## src/rtl/psimd_issue_ctrl.sv

```systemverilog
`default_nettype none
// ============================================================================
//  Module   : psimd_issue_ctrl
//  Purpose  : Issue/sequencing controller for the PSIMD DLFloat datapath.
//             It contains an instruction FIFO with a valid/ready handshake,
//             a per-register pending-write scoreboard that enforces RAW
//             ordering against a fixed-latency execution pipe, writeback
//             tracking, and sticky per-lane IEEE exception flags.
//  Optional : PSIMD_WB_BYPASS_EN. When defined, a source whose last pending
//             write is being written back this cycle does not stall issue.
//  Ports    : clk, rst (sync, active-high)
//             instr_valid/instr/instr_ready     upstream handshake
//             issue_valid/issue_instr/issue_ready  downstream issue
//             wb_valid/wb_rd                    writeback of writing ops
//             eu_* [LANES]                      EU flags, sampled on wb_valid
//             flag_clr, invalid..div_by_zero    sticky flag clear/outputs
//             fifo_count                        FIFO occupancy
//  Revision : 1.0 - initial release
// ============================================================================
module psimd_issue_ctrl #(
    parameter int LANES  = 4,
    parameter int DEPTH  = 4,
    parameter int EU_LAT = 3,
    parameter int NREG   = 32
) (
    input  logic                       clk,
    input  logic                       rst,
    input  logic                       instr_valid,
    input  logic [31:0]                instr,
    output logic                       instr_ready,
    output logic                       issue_valid,
    output logic [31:0]                issue_instr,
    input  logic                       issue_ready,
    output logic                       wb_valid,
    output logic [4:0]                 wb_rd,
    input  logic [LANES-1:0]           eu_invalid,
    input  logic [LANES-1:0]           eu_inexact,
    input  logic [LANES-1:0]           eu_overflow,
    input  logic [LANES-1:0]           eu_underflow,
    input  logic [LANES-1:0]           eu_div_by_zero,
    input  logic                       flag_clr,
    output logic [LANES-1:0]           invalid,
    output logic [LANES-1:0]           inexact,
    output logic [LANES-1:0]           overflow,
    output logic [LANES-1:0]           underflow,
    output logic [LANES-1:0]           div_by_zero,
    output logic [$clog2(DEPTH):0]     fifo_count
);

    localparam int c_PTR_W  = $clog2(DEPTH);
    localparam int c_CNT_W  = c_PTR_W + 1;
    localparam int c_PEND_W = $clog2(EU_LAT + 1);
`ifdef PSIMD_WB_BYPASS_EN
    localparam bit c_BYPASS = 1'b1;
`else
    localparam bit c_BYPASS = 1'b0;
`endif

    // ---------------- FIFO ----------------
    logic [31:0]          r_mem [DEPTH];
    logic [c_PTR_W-1:0]   r_wr_ptr;
    logic [c_PTR_W-1:0]   r_rd_ptr;
    logic [c_CNT_W-1:0]   r_count;
    logic                 w_full;
    logic                 w_push;
    logic                 w_pop;
    logic [31:0]          w_head;

    assign w_full = (r_count == c_CNT_W'(DEPTH));
    assign w_push = instr_valid && !w_full;
    assign w_pop  = issue_valid;
    assign w_head = r_mem[r_rd_ptr];

    always_ff @(posedge clk) begin
        if (rst) begin
            r_wr_ptr <= '0;
            r_rd_ptr <= '0;
            r_count  <= '0;
        end else begin
            if (w_push) begin
                r_mem[r_wr_ptr] <= instr;
                r_wr_ptr        <= r_wr_ptr + 1'b1;
            end
            if (w_pop) begin
                r_rd_ptr <= r_rd_ptr + 1'b1;
            end
            if (w_push && !w_pop) begin
                r_count <= r_count + 1'b1;
            end else if (w_pop && !w_push) begin
                r_count <= r_count - 1'b1;
            end
        end
    end

    // ---------------- Head decode ----------------
    logic [4:0] w_rd, w_rs1, w_rs2, w_rs3;
    logic       w_writes;
    logic       w_use_rs3;

    assign w_rd      = w_head[11:7];
    assign w_rs1     = w_head[19:15];
    assign w_rs2     = w_head[24:20];
    assign w_rs3     = w_head[31:27];
    assign w_writes  = (w_head[6:0] != 7'b0100111);
    assign w_use_rs3 = (w_head[6:4] == 3'b100);

    // ---------------- In-flight pipe ----------------
    logic [EU_LAT-1:0] r_pipe_v;
    logic [4:0]        r_pipe_rd [EU_LAT];
    logic              w_wb_valid;
    logic [4:0]        w_wb_rd;
    logic              w_issue_wr;

    assign w_wb_valid = r_pipe_v[EU_LAT-1];
    assign w_wb_rd    = r_pipe_rd[EU_LAT-1];
    assign w_issue_wr = issue_valid && w_writes;

    // The pipe never stalls: issue_ready only gates new entries.
    always_ff @(posedge clk) begin
        if (rst) begin
            for (int i = 0; i < EU_LAT; i++) begin
                r_pipe_v[i]  <= 1'b0;
                r_pipe_rd[i] <= '0;
            end
        end else begin
            r_pipe_v[0]  <= w_issue_wr;
            r_pipe_rd[0] <= w_issue_wr ? w_rd : 5'd0;
            for (int i = 1; i < EU_LAT; i++) begin
                r_pipe_v[i]  <= r_pipe_v[i-1];
                r_pipe_rd[i] <= r_pipe_rd[i-1];
            end
        end
    end

    // ---------------- Scoreboard ----------------
    // A counter per register tracks outstanding writers so that WAW issue
    // keeps the register busy until the last writer retires. An issue and a
    // writeback to the same register in one cycle cancel, so the newer
    // writer keeps the register busy.
    logic [c_PEND_W-1:0] r_pend [NREG];

    always_ff @(posedge clk) begin
        if (rst) begin
            for (int r = 0; r < NREG; r++) begin
                r_pend[r] <= '0;
            end
        end else begin
            for (int r = 0; r < NREG; r++) begin
                if ((w_issue_wr && w_rd == 5'(r)) && !(w_wb_valid && w_wb_rd == 5'(r))) begin
                    r_pend[r] <= r_pend[r] + 1'b1;
                end else if (!(w_issue_wr && w_rd == 5'(r)) && (w_wb_valid && w_wb_rd == 5'(r))) begin
                    r_pend[r] <= r_pend[r] - 1'b1;
                end
            end
        end
    end

    function automatic logic f_blocked(input logic [4:0] reg_id);
        logic retiring;
        retiring  = c_BYPASS && (r_pend[reg_id] == c_PEND_W'(1))
                    && w_wb_valid && (w_wb_rd == reg_id);
        f_blocked = (r_pend[reg_id] != '0) && !retiring;
    endfunction

    logic w_hazard;
    always_comb begin
        w_hazard = f_blocked(w_rs1) || f_blocked(w_rs2);
        if (w_use_rs3 && f_blocked(w_rs3)) begin
            w_hazard = 1'b1;
        end
    end

    assign instr_ready = !w_full;
    assign issue_valid = (r_count != '0) && issue_ready && !w_hazard;
    assign issue_instr = issue_valid ? w_head : 32'd0;
    assign wb_valid    = w_wb_valid;
    assign wb_rd       = w_wb_valid ? w_wb_rd : 5'd0;
    assign fifo_count  = r_count;

    // ---------------- Sticky flags ----------------
    // Clear applies to the old value only; same-cycle new bits survive.
    logic [LANES-1:0] r_invalid, r_inexact, r_overflow, r_underflow, r_div_by_zero;

    always_ff @(posedge clk) begin
        if (rst) begin
            r_invalid     <= '0;
            r_inexact     <= '0;
            r_overflow    <= '0;
            r_underflow   <= '0;
            r_div_by_zero <= '0;
        end else begin
            r_invalid     <= (flag_clr ? '0 : r_invalid)     | (w_wb_valid ? eu_invalid     : '0);
            r_inexact     <= (flag_clr ? '0 : r_inexact)     | (w_wb_valid ? eu_inexact     : '0);
            r_overflow    <= (flag_clr ? '0 : r_overflow)    | (w_wb_valid ? eu_overflow    : '0);
            r_underflow   <= (flag_clr ? '0 : r_underflow)   | (w_wb_valid ? eu_underflow   : '0);
            r_div_by_zero <= (flag_clr ? '0 : r_div_by_zero) | (w_wb_valid ? eu_div_by_zero : '0);
        end
    end

    assign invalid     = r_invalid;
    assign inexact     = r_inexact;
    assign overflow    = r_overflow;
    assign underflow   = r_underflow;
    assign div_by_zero = r_div_by_zero;

endmodule
`default_nettype wire

```

## config.mk

```make
export PLATFORM = asap7
export DESIGN_NAME = psimd_issue_ctrl
export DESIGN_NICKNAME = d
export VERILOG_FILES = /design/src/rtl/psimd_issue_ctrl.sv
export SDC_FILE = /design/constraint.sdc
export NUM_CORES = 1
export LEC_CHECK = 0
export ABC_AREA = 1
export ABC_CLOCK_PERIOD_IN_PS = 450
export BUFFER_PORTS_ARGS = -buffer_cell BUFx2_ASAP7_75t_R
export CAP_MARGIN = 20
export CORE_ASPECT_RATIO = 0.8
export CORE_MARGIN = 1.2
export CORE_UTILIZATION = 62
export CORNER = BC
export DETAILED_ROUTE_END_ITERATION = 7
export PLACE_DENSITY = 0.94
export SYNTH_ARGS = -nofsm -noshare
export SYNTH_HDL_FRONTEND = slang
export SYNTH_SLANG_ARGS = --single-unit
```

## constraint.sdc

```tcl
# times in ps, capacitances in fF
create_clock -name clk -period 450 [get_ports clk]
set_clock_uncertainty 20 [all_clocks]
set_input_delay 22.5 -clock clk [delete_from_list [all_inputs] [get_ports clk]]
set_output_delay 22.5 -clock clk [all_outputs]
set_load 2 [all_outputs]
```

Yosys cells after proc, flatten, opt, wreduce, memory -nomap -nowiden
Memories as Yosys holds them, arrays and structs flattened. A register that Yosys moved wholly into a read port is not among the register bits.
Cells that the tools add are included.
{ "classes": {"reduce_logical": 211, "n_eq_ne": 65, "bitwise": 72, "add_sub_neg": 68, "muxes": 315} }
{ "ops": {"columns": ["cell", "n"], "rows": [
  ["1-bit two-way mux", 231],
  ["5-bit equality test, second input constant", 32],
  ["1-bit logical AND", 135],
  ["2-bit two-way mux", 66],
  ["5-bit by 4-bit equality test with 1-bit output, second input constant", 16],
  ["2-bit by 1-bit adder with 2-bit output, second input constant", 34],
  ["1-bit zero test", 68],
  ["1-bit bitwise OR", 67],
  ["2-bit by 1-bit subtractor with 2-bit output, second input constant", 32],
  ["5-bit by 3-bit equality test with 1-bit output, second input constant", 8],
  ["4-bit two-way mux", 10],
  ["32-bit two-way mux", 1],
  ["5-bit two-way mux", 5],
  ["5-bit by 2-bit equality test with 1-bit output, second input constant", 4],
  ["4-bit bitwise OR", 5],
  ["5-bit by 1-bit equality test with 1-bit output, second input constant", 2],
  ["5-bit zero test", 2],
  ["2-bit nonzero test", 4],
  ["7-bit by 6-bit inequality test with 1-bit output, second input constant", 1],
  ["3-bit equality test, second input constant", 2],
  ["3-bit two-way mux", 2],
  ["3-bit by 1-bit adder with 3-bit output, second input constant", 1],
  ["3-bit nonzero test", 1],
  ["3-bit by 1-bit subtractor with 3-bit output, second input constant", 1],
  ["1-bit logical OR", 1]
]} }
{ "totals": {"ff_bits": 30, "ramBits": 207, "input_bits": 57, "out_inout_bits": 63, "mem_count": 3} }
{ "mem_list": {"columns": ["name", "depth", "word_bits", "rd", "rd_ports_with_merged_regs", "wr", "line_no", "rtl"], "rows": [
  ["r_mem", 4, 32, 1, 1, 1, "60", "logic [31:0] r_mem [DEPTH];"],
  ["r_pend", 32, 2, 35, 0, 32, "140", "logic [c_PEND_W-1:0] r_pend [NREG];"],
  ["r_pipe_rd", 3, 5, 3, 0, 3, "109", "logic [4:0] r_pipe_rd [EU_LAT];"]
]} }

Longest topological paths before layout
Gate-level depths: netlist (run 1).
An unclocked memory read counts as a cell.
{ "depth": {"word_depth": 15, "mapped_depth": 21, "mapped_depth_nobuf": 18} }

Least setup slack after synthesis (run 1)
No wires, ideal clock.
{ "synth_path": {"kind": "reg2reg", "start": "register (tool-made name)", "end": "memory r_pend[3][0] in the netlist's numbering", "path_stages_with_launch": 17, "n_path_buf": 5, "arrival_time_ps": 341.9, "setup_slack_ps": 73.3, "synth_period_minus_slack_ps": 376.7, "t_required_ps": 415.2, "cell_sequence": "DFFHQNx1 INVx4 BUFx3 BUFx2 BUFx3 AO21x1 OAI22x1 NAND3x1 OR4x1 BUFx2 BUFx2 NAND3x1 NOR2x1 AND3x1 XOR2x2 OAI21x1 AOI21x1"} }
{ "synth_rtl": {"columns": ["element", "line_no"], "rows": [
  ["end, declared", "140"]
]} }

==> results.md, run 1 <==
• distinct cell type count after synthesis: 37
• H-tree levels: 1
• first-pass GRT wire length: 8220 µm
• period utilisation layout: 99.7%
• total number of yosys warnings: 2
• Worst-path clk slew: 17 ps
• Vias: 18,256
• number of nets produced by synthesis: 1,982
• Std-Cell Rows: 62
• transition time at the pin with the least slew margin: 222 ps
• Root Buffer: BUFx8_ASAP7_75t_R
• CTS sink cnt: 239
• Mapped Cells: 1,925
• Routed WL per cell: 2.38 µm
• number of global-route vias before repair: 16,465
• fraction of layout instances using a drive strength above 1: 31.6%
• buffers plus inverters on the worst setup path: 3
• width of the chip: 23.7 µm
• net switching power: 1.84 mW
• total power density per cell area: 16,400 nW/µm²
• sequential-to-total area share from yosys stat: 30.8%
• top cells by area in the synthesized netlist: DFFHQNx1_ASAP7_75t_R, NAND2x1_ASAP7_75t_R, NOR2x1_ASAP7_75t_R
• final hold violation count: 0
• area occupied by registers: 69.7 µm²
• grt total ovfl: 0
• antenna fix cells: 0
• most area-hungry cell type in the Yosys netlist: DFFHQNx1_ASAP7_75t_R
• upper clock frequency limit: 2230 MHz
• vias per cell: 7.63
• most instantiated flip-flop cell in the synthesis netlist: DFFHQNx1_ASAP7_75t_R
• Clock Power Share: 14.9%
• post-synthesis average cell area: 0.117 µm²
• total DRC errors in the routed layout: 0
• Die Outline Area: 463 µm²
• maximum vdd ir drop: 12,800 µV
• fraction of registers with async set/reset: 0%
• register bit count reported by yosys: 239
• utilization after layout: 73.3%
• area share of the largest cell type after synthesis: 30.8%
• master of the slowest instance on the critical path: DFFHQNx2_ASAP7_75t_R
• critical path class: flip-flop to primary output
• Int Pwr: 2.45 mW
• largest incremental delay on the critical path: 59 ps
• I/O pin total: 120
• run status: complete, no violations
• total of fill cells in the finished design: 1,345
• number of buffers created by CTS: 14
• final number of max-transition violations: 0
• crit end category: primary output
• net total in the final layout: 2,320
• DRT Pass-1 Iters: 4
• switching part of the total: 42.9%
• total area of multi-input combinational cells: 137 µm²
• worst-skew pair later-pin latency: 65 ps
• minimum period implied by the final worst setup slack: 449 ps
• static leakage power: 167 nW
• TritonCTS clock tree: built
• starting density of the core: 63.5%
• iteration-0 DRC count of the detailed router: 458
• post-placement worst setup slack: 3.54 ps
• class of the tightest hold or removal check: primary input to flip-flop
• total placed cells including tap cells: 2,095
• register share of total power: 30.9%
• pin count of the biggest net entering global routing: 64
• vertical die dimension: 19.5 µm
• max_cap viols: 0
• maximum root-to-sink buffer count: 3
• tightest slew margin relative to the limit: 30.6%
• area of the placeable core: 356 µm²
• total wire length after detailed routing: 5690 µm
• overall routing resource usage: 13.3%
• Combinational Power Share: 54.3%
• Top delay family on crit path: simple AND/OR/NAND/NOR gates
• critical-path maximum fanout: 21
• synthesis-to-finish area growth: 15.5%
• Post-DP HPWL: 3470 µm
• required time of the critical path: 408 ps
• crit start category: flip-flop
• Setup WS post-layout: 1.29 ps
• netlist area before placement: 226 µm²
• data arrival at the endpoint of the critical path: 406 ps
• placer congestion estimate: 0.624
• Worst Hold Slack: 1.65 ps
• number of nets still failing antenna checks after routing: 0
• cell chain of the critical path: BUFx12f -> OAI21x1 -> NOR2x2 -> NOR2x2 -> NAND2x1 -> NAND3x1 -> NAND2x1 -> AOI21x1 -> NAND2x1 -> AOI21x1 -> NAND2x2 -> NOR2x2 -> NAND2x2 -> BUFx12f -> NOR2x1 -> BUFx2
• IO buf count: 119
• Layout Cells excl Fill: 2,393
• setup violators final: 0
[cells in the mapped netlist, types with 30 or more instances]
library cell          number
AO21x1_ASAP7_75t_R       165
AND3x1_ASAP7_75t_R        60
XOR2x2_ASAP7_75t_R        30
DFFHQNx1_ASAP7_75t_R     239
NAND2x1_ASAP7_75t_R      255
OA21x2_ASAP7_75t_R        86
INVx1_ASAP7_75t_R        265
OAI21x1_ASAP7_75t_R      114
AND2x2_ASAP7_75t_R        89
NOR2x1_ASAP7_75t_R       234
NAND3x1_ASAP7_75t_R       65
AOI21x1_ASAP7_75t_R       93
BUFx2_ASAP7_75t_R         76
[cell families after synthesis]
family	synth area share, %
AOI/OAI and AO/OA	24.1
xor gates and xnor gates	3.19
buffers and inverters	8.92
DFF	30.8
and+or+nand+nor	33.0
[per-layer routing]
layer  track usage, %  vias to the layer above  routed length (µm)
M1                  -                     6836                   -
M2               30.1                     9543                1760
M3               27.5                     1665                2840
M4               3.63                      208                 859
M5               3.44                        4                 233
M6                  0                        0                   0
M7                  0                        -                   0
[layout make-up]
type / count / area share [%]
multi-input cells: 1321 / 52.5
flip-flops and latches: 239 / 26.7
repair buffers: 412 / 12.4
inverters: 271 / 4.67
clock buffers: 20 / 2.03
well taps: 124 / 1.39
clock inverters: 2 / 0.196
repair inverters: 4 / 0.112
[through the flow]
stage	area (µm²)	setup TNS (ps)	power (mW)
global placement	233	0	3.34
global route	261	-96.6	4.37
detailed placement	233	0	3.37
finish	261	0	4.28
CTS	257	0	4.11
floorplan	226	0	3.15
[worst reg2reg max path, stage by stage (launching register included)]
cell and delay, ps:
DFFHQNx2_ASAP7_75t_R 59, BUFx12f_ASAP7_75t_R 22, OAI21x1_ASAP7_75t_R 25, NOR2x2_ASAP7_75t_R 21, NOR2x2_ASAP7_75t_R 19, NAND2x1_ASAP7_75t_R 17, NAND3x1_ASAP7_75t_R 11, NAND2x1_ASAP7_75t_R 14
AOI21x1_ASAP7_75t_R 10, NAND2x1_ASAP7_75t_R 13, AOI21x1_ASAP7_75t_R 13, NAND2x2_ASAP7_75t_R 17, NOR2x2_ASAP7_75t_R 16, NAND2x2_ASAP7_75t_R 23, BUFx3_ASAP7_75t_R 20, BUFx3_ASAP7_75t_R 13
NOR2x2_ASAP7_75t_R 23, NAND3x1_ASAP7_75t_R 40, NOR2x1_ASAP7_75t_R 14, OAI21x1_ASAP7_75t_R 11, NAND2x1_ASAP7_75t_R 7
[cell usage in the layout, fill, tap and decap left out, types with 30 or more instances in the layout]
cell type	n
AND3x1_ASAP7_75t_R	60
BUFx3_ASAP7_75t_R	51
BUFx2_ASAP7_75t_R	345
AND2x2_ASAP7_75t_R	89
XOR2x2_ASAP7_75t_R	30
AO21x1_ASAP7_75t_R	165
AOI21x1_ASAP7_75t_R	93
OAI21x1_ASAP7_75t_R	114
NAND3x1_ASAP7_75t_R	65
INVx1_ASAP7_75t_R	262
OA21x2_ASAP7_75t_R	86
DFFHQNx1_ASAP7_75t_R	237
NAND2x1_ASAP7_75t_R	252
NOR2x1_ASAP7_75t_R	232
[repair_timing]
item	4_1_cts	5_1_grt
endpoints found under the setup margin	30	25
gates cloned	5	7
endpoints found under the hold margin	169	0
pin swaps	3	10
gates resized for setup	14	18
setup buffers	12	28
hold buffers	224	0
[power by group through the flow]
stage                     logic [mW]  registers, mW  clock network (mW)
after detailed placement        2.03           1.34                   0
final                           2.32           1.32               0.637
after CTS                       2.16           1.32               0.631
after global placement          2.00           1.34                   0
after global routing            2.38           1.33               0.652
after floorplan                 1.82           1.32                   0
[state kept, by name, indices dropped and copies added, names as in the netlist, named ones only]
register / flops
r_wr_ptr: 2
inexact: 4
r_pipe_rd: 15
overflow: 4
r_pend: 64
r_mem: 128
invalid: 4
r_pipe_v: 3
underflow: 4
div_by_zero: 4
fifo_count: 3
r_rd_ptr: 2
[path summary, 6_finish.rpt]
check | to | from | slack [ps] | cells after the start
max | issue_instr[6] | flip-flop | 1 | 16
min | overflow[3]$_SDFF_PP0_ | eu_overflow[3] | 2 | 6
max reg2reg | r_pend[23][1]$_SDFFCE_PP0P_ | flip-flop | 15 | 20
min reg2reg | r_pipe_v[2]$_SDFF_PP0_ | r_pipe_v[1]$_SDFF_PP0_ | 11 | 1
(Power assumes the default switching activity.)
==> inputs of run 2 (changes only) <==
Settings changed: REMOVE_ABC_BUFFERS set to 1.
==> run 2 against run 1 <==
  * Register-to-register slack lost 5 ps
  * Critical path depth is the same
  * Cell count grew 0.84%
  * Largest cell class unchanged
  * Largest power group unchanged
  * Utilization grew 0.65 points
==> results.md, run 2 (synthesis results as in run 1) <==
• maximum vdd ir drop: 10,100 µV
• tightest slew margin relative to the limit: 49.9%
• Layout Cells excl Fill: 2,413
• transition time at the pin with the least slew margin: 160 ps
• total DRC errors in the routed layout: 0
• final design area excluding fillers: 263 µm²
• CTS sink cnt: 239
• static leakage power: 171 nW
• commonest cells after routing, fill and taps aside: BUFx2_ASAP7_75t_R, INVx1_ASAP7_75t_R, NAND2x1_ASAP7_75t_R
• H-tree levels: 1
• TritonCTS clock tree: built
• final hold violation count: 0
• Largest Register: r_mem
• pin count of the biggest net entering global routing: 59
• most frequent standard cell in the layout excluding fill and tap cells: BUFx2_ASAP7_75t_R
• setup violators final: 0
• maximum root-to-sink buffer count: 3
• synthesis-to-finish area growth: 16.5%
• Worst-path clk slew: 17 ps
• width of the chip: 23.7 µm
• period utilisation layout: 99.0%
• busiest grt layer: M2
• number of global-route vias before repair: 16,734
• Std-Cell Rows: 62
• Die Outline Area: 463 µm²
• dpl cell area: 234 µm²
• upper clock frequency limit: 2250 MHz
• first-pass GRT wire length: 8430 µm
• antenna fix cells: 0
• data arrival at the endpoint of the critical path: 403 ps
• starting density of the core: 63.5%
• required time of the critical path: 408 ps
• M2 GRT Util: 30.4%
• IO buf count: 119
• minimum period implied by the final worst setup slack: 445 ps
• final number of max-transition violations: 0
• Largest register FFs: 128
• crit start category: flip-flop
• Post-DP HPWL: 3460 µm
• M4 track demand over resource in global routing: 3.73%
• DRT Pass-1 Iters: 5
• overall routing resource usage: 13.8%
• vias per cell: 7.76
• placer congestion estimate: 0.612
• net total in the final layout: 2,340
• worst-skew pair later-pin latency: 66 ps
• iteration-0 DRC count of the detailed router: 392
• run status: complete, no violations
• max_cap viols: 0
• Routed WL per cell: 2.46 µm
• number of nets still failing antenna checks after routing: 0
• area of the placeable core: 356 µm²
• I/O pin total: 120
• total placed cells including tap cells: 2,103
• fraction of layout instances using a drive strength above 1: 32.4%
• total power density per cell area: 16,500 nW/µm²
• total wire length after detailed routing: 5950 µm
• critical path class: flip-flop to primary output
• critical-path maximum fanout: 14
• grt total ovfl: 0
• vertical die dimension: 19.5 µm
• Root Buffer: BUFx8_ASAP7_75t_R
• number of buffers created by CTS: 14
• M3 track utilization from global routing: 29.2%
• crit end category: primary output
• Largest regs: r_mem: 128 flops, r_pend: 64 flops, r_pipe_rd: 15 flops
• class of the tightest hold or removal check: primary input to flip-flop
• Vias: 18,720
-- run 2: worst max-delay path: stages, from the launching register on --
cell and delay [ps]:
DFFHQNx2_ASAP7_75t_R 58, BUFx3_ASAP7_75t_R 23, INVx3_ASAP7_75t_R 20, NOR2x2_ASAP7_75t_R 15, NOR2x1_ASAP7_75t_R 12, NOR2x1_ASAP7_75t_R 22
OA21x2_ASAP7_75t_R 21, OAI21x1_ASAP7_75t_R 7, NAND2x1_ASAP7_75t_R 9, NAND2x1_ASAP7_75t_R 12, NAND2x1_ASAP7_75t_R 9, AOI21x1_ASAP7_75t_R 22
NOR2x2_ASAP7_75t_R 20, NAND2x2_ASAP7_75t_R 20, BUFx3_ASAP7_75t_R 22, NOR2x2_ASAP7_75t_R 14, BUFx2_ASAP7_75t_R 22
-- run 2: area by class of cell --
class / instances / area [µm²]
timing repair inverter: 2 / 0.146
clock buffer: 19 / 4.91
timing repair buffer: 435 / 35.0
tap: 124 / 3.62
inverter: 271 / 12.1
multi-input combinational: 1320 / 137
sequential: 239 / 69.7
fill: 1306 / 92.9
clock inverter: 3 / 0.583
-- run 2: per-stage QoR --
stage	TNS, ps	setup WS (ps)	hold slack [ps]	power [mW]	util (%)
after CTS	0	0.829	0.352	4.12	72.7
after detailed placement	-0.723	-0.591	10.2	3.37	65.6
final	0	4.61	1.61	4.35	73.9
after global routing	-46.9	-5.20	2.05	4.43	73.9
after floorplan	-24253	-246	-2.77	3.08	-
after global placement	0	13.8	9.95	3.34	65.6
-- run 2: metal layers --
metal	routed length, µm	part of all wire [%]
M7	0	0
M3	3030	51
M2	1730	29
M6	15	0.25
M5	286	4.8
M4	880	15
-- run 2: what timing repair did --
action	4_1_cts	5_1_grt
endpoints found under the setup margin	28	29
resized for setup	20	25
setup buffers	18	34
pin swaps	7	13
endpoints found under the hold margin	157	0
gates cloned	5	4
hold buffers	227	0
-- run 2: report_power, final --
group | leakage, nW | internal, mW | switching (mW)
combinational | 128 | 1.00 | 1.41
clock | 5.18 | 0.310 | 0.304
sequential | 37.3 | 1.17 | 0.156
-- run 2: worst paths after layout --
path,start,endpoint,slack (ps),depth (start not counted)
min reg2reg,r_pipe_rd[0][5]$_SDFF_PP0_,r_pipe_rd[0][10]$_SDFF_PP0_,4,1
min,instr[9],r_mem[0][9]$_DFFE_PP_,2,6
max,flip-flop,issue_instr[11],5,16
max reg2reg,flip-flop,r_pend[21][1]$_SDFFCE_PP0P_,10,23
